`src/rtl/pipeif_fetch.sv`:
```
// pipeif_fetch: instruction-fetch stage with variable-latency imem, IF/ID register and delayed-branch redirect.
module pipeif_fetch (
    input  logic        clock,
    input  logic        reset,
    input  logic        wpcir,
    input  logic [1:0]  pcsource,
    input  logic [31:0] bpc,
    input  logic [31:0] da,
    input  logic [31:0] jpc,
    output logic        imem_req,
    output logic [31:0] imem_addr,
    input  logic        imem_ack,
    input  logic [31:0] imem_rdata,
    output logic [31:0] inst,
    output logic [31:0] dpc4,
    output logic        dvalid,
    output logic [31:0] pc
);
    typedef enum logic {FETCH, HOLD} state_t;
    state_t state, state_next;
    logic [31:0] hbuf, redir_pc, pc4, target, npc;
    logic redir, honour, advance, park, bubble;
    always_comb begin
        pc4        = pc + 32'd4;
        honour     = wpcir && dvalid && (pcsource != 2'b00);
        target     = pcsource == 2'b01 ? bpc : pcsource == 2'b10 ? da : jpc;
        advance    = wpcir && (state == HOLD || imem_ack);
        npc        = honour ? target : redir ? redir_pc : pc4;
        park       = state == FETCH && imem_ack && !wpcir;
        bubble     = state == FETCH && !imem_ack && wpcir;
        state_next = advance ? FETCH : park ? HOLD : state;
        imem_req   = state == FETCH;
        imem_addr  = pc;
    end
    always_ff @(posedge clock) begin
        if (reset) state <= FETCH;
        else       state <= state_next;
    end
    always_ff @(posedge clock) begin
        if (reset) begin
            pc       <= '0;
            inst     <= '0;
            dpc4     <= '0;
            dvalid   <= 1'b0;
            redir    <= 1'b0;
            redir_pc <= '0;
            hbuf     <= '0;
        end else if (advance) begin
            inst   <= state == HOLD ? hbuf : imem_rdata;
            dpc4   <= pc4;
            dvalid <= 1'b1;
            pc     <= npc;
            redir  <= 1'b0;
        end else begin
            if (park) hbuf <= imem_rdata;
            if (bubble) begin
                inst   <= '0;
                dvalid <= 1'b0;
            end
            // a branch resolved while its delay slot is still in flight is remembered for the next fetch
            if (honour) begin
                redir    <= 1'b1;
                redir_pc <= target;
            end
        end
    end
endmodule

```
`config.mk`:
```
export PLATFORM = asap7
export DESIGN_NAME = pipeif_fetch
export DESIGN_NICKNAME = d
export VERILOG_FILES = /design/src/rtl/pipeif_fetch.sv
export SDC_FILE = /design/constraint.sdc
export NUM_CORES = 1
export LEC_CHECK = 0
export BUFFER_PORTS_ARGS = -buffer_cell BUFx2_ASAP7_75t_R
export CAP_MARGIN = 10
export CORE_ASPECT_RATIO = 0.9
export CORE_MARGIN = 1
export CORE_UTILIZATION = 40
export CORNER = BC
export DETAILED_ROUTE_END_ITERATION = 10
export PLACE_DENSITY = 0.66
export SYNTH_ARGS = -nofsm -noshare
export SYNTH_HDL_FRONTEND = slang
export SYNTH_SLANG_ARGS = --single-unit
```
`constraint.sdc`:
```
# times in ps, capacitances in fF
create_clock -name clock -period 260 [get_ports clock]
set_clock_uncertainty 20 [all_clocks]
set_input_delay 0 -clock clock [delete_from_list [all_inputs] [get_ports clock]]
set_output_delay 0 -clock clock [all_outputs]
set_load 0.5 [all_outputs]
```
==> metrics.yaml, run 1 <==
route:
  drc: 0
  via_per_inst: 6.847
  first_pass_iters: 5
  wirelength_um: 4124
  post_drt_wl_per_cell_um: 2.053
  ant_nets: 0
  vias: 13760
  drt_iter0_drc: 311
timing:
  drv_slew: 0
  clock.fmax_mhz: 3960
  finalSetupTns_ps: 0
  slew_headroom_pct: 55.52
  period_share_pct: 97.12
  rsz0062_at_grt: "no"
  tightest_slew_ps: 142.3
  setup_viol: 0
  period_minus_slack_ps: 252.5
  hold_viol: 0
  setup_ws_ps: 7.490
placement:
  dp_hpwl_um: 2577
  finalWeightedCongestion: 0.5667
  post-place-ws_ps: 19.13
  port_buffers: 263
  dpl_cell_area_um2: 152.3
pwr:
  finalPower_w: 0.002643
  ir_drop_mv: 5.891
  switching_share_pct: 27.20
  internal_power_w: 0.001924
  combPwrFrac_pct: 23.9
  pwr-share-seq_pct: 39.6
  cellLeakagePower_nw: 126.7
  power_switching_w: 0.0007189
  clkPwrFrac_pct: 36.5
  p_per_area_nw_per_um2: 13280
global_routing:
  grt_first_pass_wirelength_um: 5878
  grt_max_degree: 66
  overflow: 0
  grt_pass1_vias: 11250
  grtUsageTotal_pct: 10.94
synth:
  syn_avg_cell_area_um2: 0.1208
  yosys_warnings: 1
  ys.flop_type: "DFFHQNx1"
  synth_common_cells: "DFFHQNx1, INVx1, BUFx2"
  synth_area_leader_cell: "DFFHQNx1"
  async_flop_share_pct: 0
  synthesis.area_um2: 134.7
  synth_comb_area_leader: "compound AO/OA/AOI/OAI gates"
  synthAdderAreaFrac_pct: 0
  synth_cell_types: 36
  synth_xor_area_share_pct: 0.9525
  synth-seq-cells: 163
  yosys.area.top_type_share_pct: 35.29
  yosysMostFrequentCell: "DFFHQNx1"
  seq_area_frac_synth_pct: 35.29
  yosys-top-cells-area: "DFFHQNx1, OA211x2, BUFx2, NAND2x1, AO21x1"
  syn_nets: 1249
  synth_compound_area_share_pct: 30.15
  synth_simple_gate_area_share_pct: 21.95
  syn_inst: 1115
clock_tree:
  cts_tree: "done"
  clockBufferDepth: 2
  cts_sinks: 163
  cts_root_buf: "BUFx4"
  postCtsSetupBuffers: 0
  cts_made_buffers: 17
  htree_levels: 4
  clk_latency_ps: 64
  path_clk_slew_ps: 13
layout:
  fin_area_um2: 199.1
  area_growth_pct: 47.80
  final_util_pct: 59.76
  nets: 2002
  diodes: 0
  layout-drive-gt1-share_pct: 59.44
setup_path:
  crit_path_end_kind: "flip-flop"
  worstPathRequired_ps: 295
  path_class: "reg2reg"
  cp-start-kind: "flip-flop"
  worst-path-max-fanout: 13
  cp.arrival_ps: 287
status:
  outcome: "completed"
floorplan:
  coreArea_um2: 333.1
  die-area_um2: 414.2
  top_level_ports: 264
  die_w_um: 21.34
  initial_utilization_pct: 40.44
  die_y_um: 19.41
  rows: 64
min_path:
  hold_class: "in2reg"
run:
  drv_cap: 0
-- cell families (layout without fill, tap and decap cells) --
logic type / Yosys count / count (layout)
AO/OA/AOI/OAI: 348 / 348
AND/OR/NAND/NOR: 325 / 325
buffers and inverters: 271 / 1037
flip-flops: 163 / 163
XOR/XNOR: 8 / 8
-- flip-flops by register name, indices dropped and copies added (netlist names) --
register / count
dpc4: 32
redir_pc: 32
dvalid: 1
hbuf: 32
state: 1
inst: 32
imem_addr: 32
redir: 1
-- worst paths after layout --
path	start	endpoint	slack [ps]	cells after the start
min	da[23]	imem_addr[23]$_SDFFE_PP0P_	0.6	6
max	dvalid$_SDFFE_PP0P_	imem_addr[15]$_SDFFE_PP0P_	7	11
max reg2reg	dvalid$_SDFFE_PP0P_	imem_addr[15]$_SDFFE_PP0P_	7	11
min reg2reg	dpc4[28]$_SDFFE_PP0P_	dpc4[28]$_SDFFE_PP0P_	17	1
-- worst max-delay path, stage by stage (launching register included) --
cell	delay, ps
DFFHQNx1	42
INVx1	23
AND4x1	26
BUFx3	23
AOI22x1	11
BUFx2	16
BUFx2	16
BUFx2	15
AND3x1	11
BUFx2	14
NOR3x1	7
BUFx2	14
-- repair_timing --
item                       4_1_cts  5_1_grt
hold endpoints to repair       158       83
setup endpoints to repair        0        1
gates resized for setup          0        1
hold buffers                   291      266
-- power by group through the flow --
stage	clock network, W	registers [W]	logic, W
2_1_floorplan	0	0.00107	0.000320
3_3_place_gp	0	0.00108	0.000439
3_5_place_dp	0	0.00108	0.000441
4_1_cts	0.000970	0.00105	0.000534
5_1_grt	0.000996	0.00105	0.000658
6_report	0.000964	0.00105	0.000632
-- area by class of cell --
class | count | area (um^2)
Tap cell | 128 | 3.732
Clock buffer | 22 | 4.782
Multi-Input combinational cell | 681 | 71.50
Inverter | 145 | 6.371
Clock inverter | 10 | 1.414
Timing Repair Buffer | 860 | 63.74
Sequential cell | 163 | 47.55
Fill cell | 1581 | 134.0
-- cells in the final DEF, fill, tap and decap left out, types with 6 or more instances in the layout --
master / synthesis / layout
AO21x1: 81 / 81
AND3x1: 14 / 13
OAI21x1: 12 / 12
BUFx2: 123 / 821
AO32x1: 47 / 47
BUFx3: 1 / 32
BUFx10: 0 / 16
DFFHQNx1: 163 / 162
OA21x2: 24 / 24
AO221x1: 14 / 14
OR2x2: 23 / 23
AOI211x1: 7 / 7
AOI21x1: 15 / 15
XNOR2x2: 7 / 7
INVx1: 144 / 143
NOR3x1: 7 / 7
BUFx6f: 2 / 8
OR4x1: 14 / 14
AND2x2: 56 / 56
NAND2x1: 93 / 93
OAI22x1: 18 / 18
OA211x2: 104 / 104
AO22x1: 8 / 8
AOI221x1: 6 / 6
NOR2x1: 60 / 60
OR3x1: 40 / 39
AND4x1: 10 / 10
AOI22x1: 7 / 7
-- per-stage QoR --
stage                     hold slack, ps  instances
after CTS                         -43.06       1743
after global routing             -0.1776       2009
after floorplan                   -11.84       1115
after detailed placement           3.552       1420
after global placement             3.554       1420
final                             0.6289       2009
-- per-layer routing --
| metal | global-route usage [%] | vias to the layer above | routed length, um | part of all wire, % |
|---|---|---|---|---|
| M2 | 25.09 | 7143 | 1492 | 36 |
| M7 | 0 | - | 0 | 0 |
| M1 | - | 5353 | - | - |
| M6 | 0 | 0 | 0 | 0 |
| M4 | 5.072 | 160 | 540 | 13 |
| M3 | 20.96 | 1100 | 1979 | 48 |
| M5 | 2.322 | 0 | 111 | 2.7 |
No activity file was read; power rests on OpenSTA's default activity.
==> run 2, diff against run 1 <==
- BUFFER_PORTS_ARGS: -buffer_cell BUFx2_ASAP7_75t_R -> -buffer_cell BUFx4_ASAP7_75t_R
- CORE_ASPECT_RATIO: 0.9 -> 0.6
==> run 2 against run 1 <==
Net effect: the flow now finishes with violations (hold timing); via count down 2.7%; worst setup slack worse by 7.4 ps; fmax down 2.9%; wire length up 3.0%; count of clock-buffer cells in the layout up 8; clock power up 39%; final area up 0.31%; first-iteration DRC count up 2.6%.
==> metrics.yaml, run 2 (synthesis results as in run 1) <==
route:
  drt_iter0_drc: 319  # +2.6%
  ant_nets: 0  # unchanged
  vias: 13380  # -2.7%
  drc: 0  # unchanged
  first_pass_iters: 4  # -1
  via_per_inst: 7.167  # +4.7%
  wirelength_um: 4246  # +3.0%
  post_drt_wl_per_cell_um: 2.274  # +11%
layout:
  diodes: 0  # unchanged
  layout-drive-gt1-share_pct: 56.72  # -2.7 points
  fillCellCount: 1658  # +4.9%
  final_common_cell: "BUFx2"
  most-common-layout-cells: "BUFx2, BUFx4, DFFHQNx1, INVx1, OA211x2"
  nets: 1884  # -5.9%
  area_growth_pct: 48.26
timing:
  clock.fmax_mhz: 3847  # -2.9%
  tightest_slew_ps: 182.2  # +39.91 ps
  period_minus_slack_ps: 260.0  # +7.440 ps
  finalSetupTns_ps: 0  # unchanged
  period_share_pct: 99.98  # +2.9 points
  setup_viol: 0  # unchanged
  setup_ws_ps: 0.04996  # -7.440 ps
  whs_ps: -0.8055  # -1.434 ps
  slew_headroom_pct: 43.05  # -12 points
  hold_viol: 1  # +1
  drv_slew: 0  # unchanged
status:
  failed_checks: "hold timing"
  outcome: "finished, violations left"
setup_path:
  crit_slowest_cell: "OR4x2"
  crit_path_end_kind: "flip-flop"
  worst-path-max-fanout: 14  # +1
  path_class: "reg2reg"
  worstPathRequired_ps: 290  # -5 ps
  critPathMaxStageDelay_ps: 55  # +12 ps
  cp-start-kind: "flip-flop"
  cp.arrival_ps: 290  # +3 ps
  crit_path_cell_trace: "OR4x1, OR4x2, OR3x1, AO22x1, OAI22x1, BUFx2"
run:
  drv_cap: 0  # unchanged
floorplan:
  die-area_um2: 416.6  # +0.56%
  die_w_um: 25.69  # +20%
  top_level_ports: 264  # unchanged
  die_y_um: 16.22  # -16%
  initial_utilization_pct: 40.56  # +0.13 points
  coreArea_um2: 332.1  # -0.32%
  rows: 52  # -19%
clock_tree:
  path_clk_slew_ps: 11  # -2 ps
  htree_levels: 4  # unchanged
  clk_latency_ps: 62  # about the same
  clockBufferDepth: 2  # unchanged
  cts_made_buffers: 17  # unchanged
  cts_root_buf: "BUFx8"
  cts_tree: "done"
  cts_sinks: 163  # unchanged
placement:
  dp_hpwl_um: 2946  # +14%
  finalWeightedCongestion: 0.6016  # +6.2%
  post-place-ws_ps: 17.69  # -1.436 ps
  port_buffers: 263  # unchanged
global_routing:
  grtUsageTotal_pct: 11.90  # +0.97 points
  overflow: 0  # unchanged
  grt_first_pass_wirelength_um: 6248  # +6.3%
  grt_max_degree: 71  # +7.6%
  grt_pass1_vias: 11570  # +2.9%
pwr:
  ir_drop_mv: 7.397  # +26%
  cellLeakagePower_nw: 132.5  # +4.6%
  p_per_area_nw_per_um2: 15220  # +15%
min_path:
  hold_class: "in2reg"
-- run 2: metrics by stage --
step / util (%) / area, um^2 / total power, W / cells
2_1_floorplan: - / 134.7 / 0.001394 / 1115
3_3_place_gp: 48.04 / 159.5 / 0.001578 / 1400
3_5_place_dp: 48.04 / 159.5 / 0.001581 / 1400
4_1_cts: 57.00 / 189.3 / 0.002988 / 1724
5_1_grt: 60.14 / 199.7 / 0.003108 / 1867
6_report: 60.14 / 199.7 / 0.003041 / 1867
-- run 2: worst max-delay path: cells and delay by family (launching register included) --
family	cells	cell delay [ps]
flops	1	45
compound gates	2	38
buf+inv	1	15
simple gates	3	125
-- run 2: final timing paths --
| kind | cells after the start | endpoint | start | slack, ps |
|---|---|---|---|---|
| setup reg to reg | 6 | imem_addr[28]$_SDFFE_PP0P_ | imem_addr[4]$_SDFFE_PP0P_ | 0.05 |
| hold reg to reg | 1 | dpc4[20]$_SDFFE_PP0P_ | dpc4[20]$_SDFFE_PP0P_ | 21 |
| setup / recovery | 6 | imem_addr[28]$_SDFFE_PP0P_ | imem_addr[4]$_SDFFE_PP0P_ | 0.05 |
| hold / removal | 7 | redir_pc[18]$_SDFFE_PP0P_ | da[18] | -0.8 |
-- run 2: cell type report --
| class | instances | area (um^2) | share of cell area, % |
|---|---|---|---|
| Multi-Input combinational cell | 681 | 71.50 | 35.80 |
| Timing Repair Buffer | 742 | 62.81 | 31.45 |
| Sequential cell | 163 | 47.55 | 23.81 |
| Clock buffer | 30 | 8.311 | 4.161 |
| Inverter | 145 | 6.371 | 3.190 |
| Tap cell | 104 | 3.033 | 1.518 |
| Clock inverter | 2 | 0.1458 | 0.07300 |
-- run 2: repair_timing --
| item | CTS | global route |
|---|---|---|
| endpoints found under the hold margin | 150 | 45 |
| setup endpoints to repair | 0 | 1 |
| hold buffers | 292 | 143 |
| resized for setup | 0 | 1 |
| setup buffers | 0 | 0 |
-- run 2: power by group --
part           internal, W  switching (W)  total (W)
clock network     0.000917       0.000418    0.00134
registers          0.00101      0.0000373    0.00105
logic             0.000389       0.000264   0.000653
total              0.00232       0.000720    0.00304
-- run 2: metal layers --
| layer | GRT usage, % | part of all wire (%) | vias to the layer above | routed length [um] |
|---|---|---|---|---|
| M1 | - | - | 5117 | - |
| M2 | 28.87 | 40 | 7052 | 1708 |
| M3 | 20.52 | 43 | 1029 | 1807 |
| M4 | 6.069 | 13 | 183 | 570 |
| M5 | 3.161 | 3.8 | 0 | 160 |
| M6 | 0 | 0 | 0 | 0 |
| M7 | 0 | 0 | - | 0 |
==> run 3, diff against run 2 <==
- CTS_BUF_LIST: default -> BUFx8_ASAP7_75t_R
==> run 3 against run 2 <==
Net effect: the run now ends clean; final area fell by 6.9%; critical path depth did not move; first-iteration DRC count fell by 3.8%; register-to-register slack improved by 6 ps; non-clock buffer count fell by 127; largest power group is now sequential cells.
==> metrics.yaml, run 3 (synthesis results as in run 1) <==
floorplan:
  rows: 52  # unchanged
  coreArea_um2: 332.1  # unchanged
  die-area_um2: 416.6  # unchanged
  initial_utilization_pct: 40.56  # unchanged
  die_y_um: 16.22  # unchanged
  die_w_um: 25.69  # unchanged
  top_level_ports: 264  # unchanged
min_path:
  whs_path_depth: 7  # unchanged
  hold_class: "in2reg"
timing:
  clock.fmax_mhz: 3940  # +2.4%
  slew_headroom_pct: 49.60  # +6.6 points
  period_minus_slack_ps: 253.8  # -6.162 ps
  setup_viol: 0  # unchanged
  hold_viol: 0  # -1
  tightest_slew_ps: 161.3  # -20.96 ps
  period_share_pct: 97.61  # -2.4 points
  rsz0062_at_grt: "no"
  finalSetupTns_ps: 0  # unchanged
  drv_slew: 0  # unchanged
placement:
  port_buffers: 263  # unchanged
  dp_hpwl_um: 2946  # unchanged
  finalWeightedCongestion: 0.6016  # unchanged
clock_tree:
  cts.repair.resized: 0  # unchanged
  cts_root_buf: "BUFx8"
  cts_made_buffers: 17  # unchanged
  htree_levels: 4  # unchanged
  path_clk_slew_ps: 14  # +3 ps
  clockBufferDepth: 2  # unchanged
  cts_sinks: 163  # unchanged
  cts_tree: "done"
  clk_latency_ps: 50  # -12 ps
global_routing:
  grt_first_pass_wirelength_um: 6141  # -1.7%
  overflow: 0  # unchanged
  grt_max_degree: 71  # unchanged
  busiest_layer: "M2"
  m4_usage_pct: 5.729  # -0.34 points
  grtUsageTotal_pct: 11.62  # -0.28 points
  gr-usage-m2_pct: 28.97  # +0.095 points
  grt_util_m3_pct: 19.76  # -0.76 points
  grt_pass1_vias: 11490  # -0.77%
setup_path:
  crit_path_end_kind: "flip-flop"
  path_class: "reg2reg"
  cp-start-kind: "flip-flop"
  worstPathRequired_ps: 282  # -8 ps
  worst-r2r-cell-count: 6  # unchanged
  cp.arrival_ps: 276  # -14 ps
  worst-path-max-fanout: 14  # unchanged
route:
  post_drt_wl_per_cell_um: 2.337  # +2.8%
  ant_nets: 0  # unchanged
  first_pass_iters: 4  # unchanged
  drt_iter0_drc: 307  # -3.8%
  vias: 12740  # -4.8%
  via_per_inst: 7.320  # +2.1%
  drc: 0  # unchanged
  wirelength_um: 4067  # -4.2%
run:
  drv_cap: 0  # unchanged
layout:
  most-common-layout-cells: "BUFx2, BUFx4, DFFHQNx1, INVx1, OA211x2"
  diodes: 0  # unchanged
  area_growth_pct: 38.00
  layout-drive-gt1-share_pct: 53.06  # -3.7 points
  final_common_cell: "BUFx2"
  nets: 1757  # -6.7%
status:
  outcome: "completed"
pwr:
  switching_share_pct: 27.76  # +4.1 points
  p_per_area_nw_per_um2: 12550  # -18%
  ir_drop_mv: 4.073  # -45%
  combPwrFrac_pct: 26.2  # +4.7 points
  finalPower_w: 0.002333  # -23%
  internal_power_w: 0.001685  # -27%
  clkPwrFrac_pct: 28.9  # -15 points
  cellLeakagePower_nw: 120.5  # -9.1%
  pwr-share-seq_pct: 44.9  # +10 points
  power_switching_w: 0.0006477  # -10%
==> run 3: stage by stage <==
stage	instances	setup slack, ps	hold WS [ps]	util, %	cell area, um^2
floorplan	1115	13.39	-11.84	-	134.7
global placement	1400	20.32	8.346	48.04	159.5
detailed placement	1400	17.69	8.562	48.04	159.5
CTS	1719	9.039	-11.65	55.52	184.4
global route	1740	3.706	0.1656	55.98	185.9
finish	1740	6.212	0.8655	55.98	185.9
==> run 3: area by class of cell <==
cell class	instances	area (um^2)
fill	1718	146.2
inverter	145	6.371
tap	104	3.033
sequential	163	47.55
multi-input combinational	681	71.49
clock inverter	15	0.9331
timing repair buffer	615	53.55
clock buffer	17	2.974
==> run 3: path summary, 6_finish.rpt <==
check | startpoint | end | slack (ps)
worst max-delay path | imem_addr[4]$_SDFFE_PP0P_ | imem_addr[28]$_SDFFE_PP0P_ | 6
worst min register to register | dpc4[20]$_SDFFE_PP0P_ | dpc4[20]$_SDFFE_PP0P_ | 21
worst min-delay path | bpc[26] | redir_pc[26]$_SDFFE_PP0P_ | 0.9
worst max register to register | imem_addr[4]$_SDFFE_PP0P_ | imem_addr[28]$_SDFFE_PP0P_ | 6
==> run 3: worst max-delay path, cell delays in order (launching register included) <==
cell,delay (ps)
DFFHQNx1,45
OR4x1,37
OR4x2,55
OR3x1,33
AO22x1,26
OAI22x1,10
BUFx2,15
==> run 3: power groups by stage <==
stage          Sequential, W  Clock (W)  Combinational (W)
5_1_grt              0.00105   0.000709           0.000636
6_report             0.00105   0.000674           0.000611
4_1_cts              0.00105   0.000677           0.000600
2_1_floorplan        0.00107          0           0.000320
3_5_place_dp         0.00108          0           0.000504
3_3_place_gp         0.00108          0           0.000502
==> run 3: layer usage <==
metal	vias up	routed length, um
M7	-	0
M6	0	0
M5	2	150
M4	193	547
M3	979	1679
M2	6699	1689
M1	4863	-
==> run 3: repair_timing <==
item | 4_1_cts | 5_1_grt
endpoints found under the hold margin | 136 | 16
setup buffers | 0 | 0
hold buffers | 287 | 21
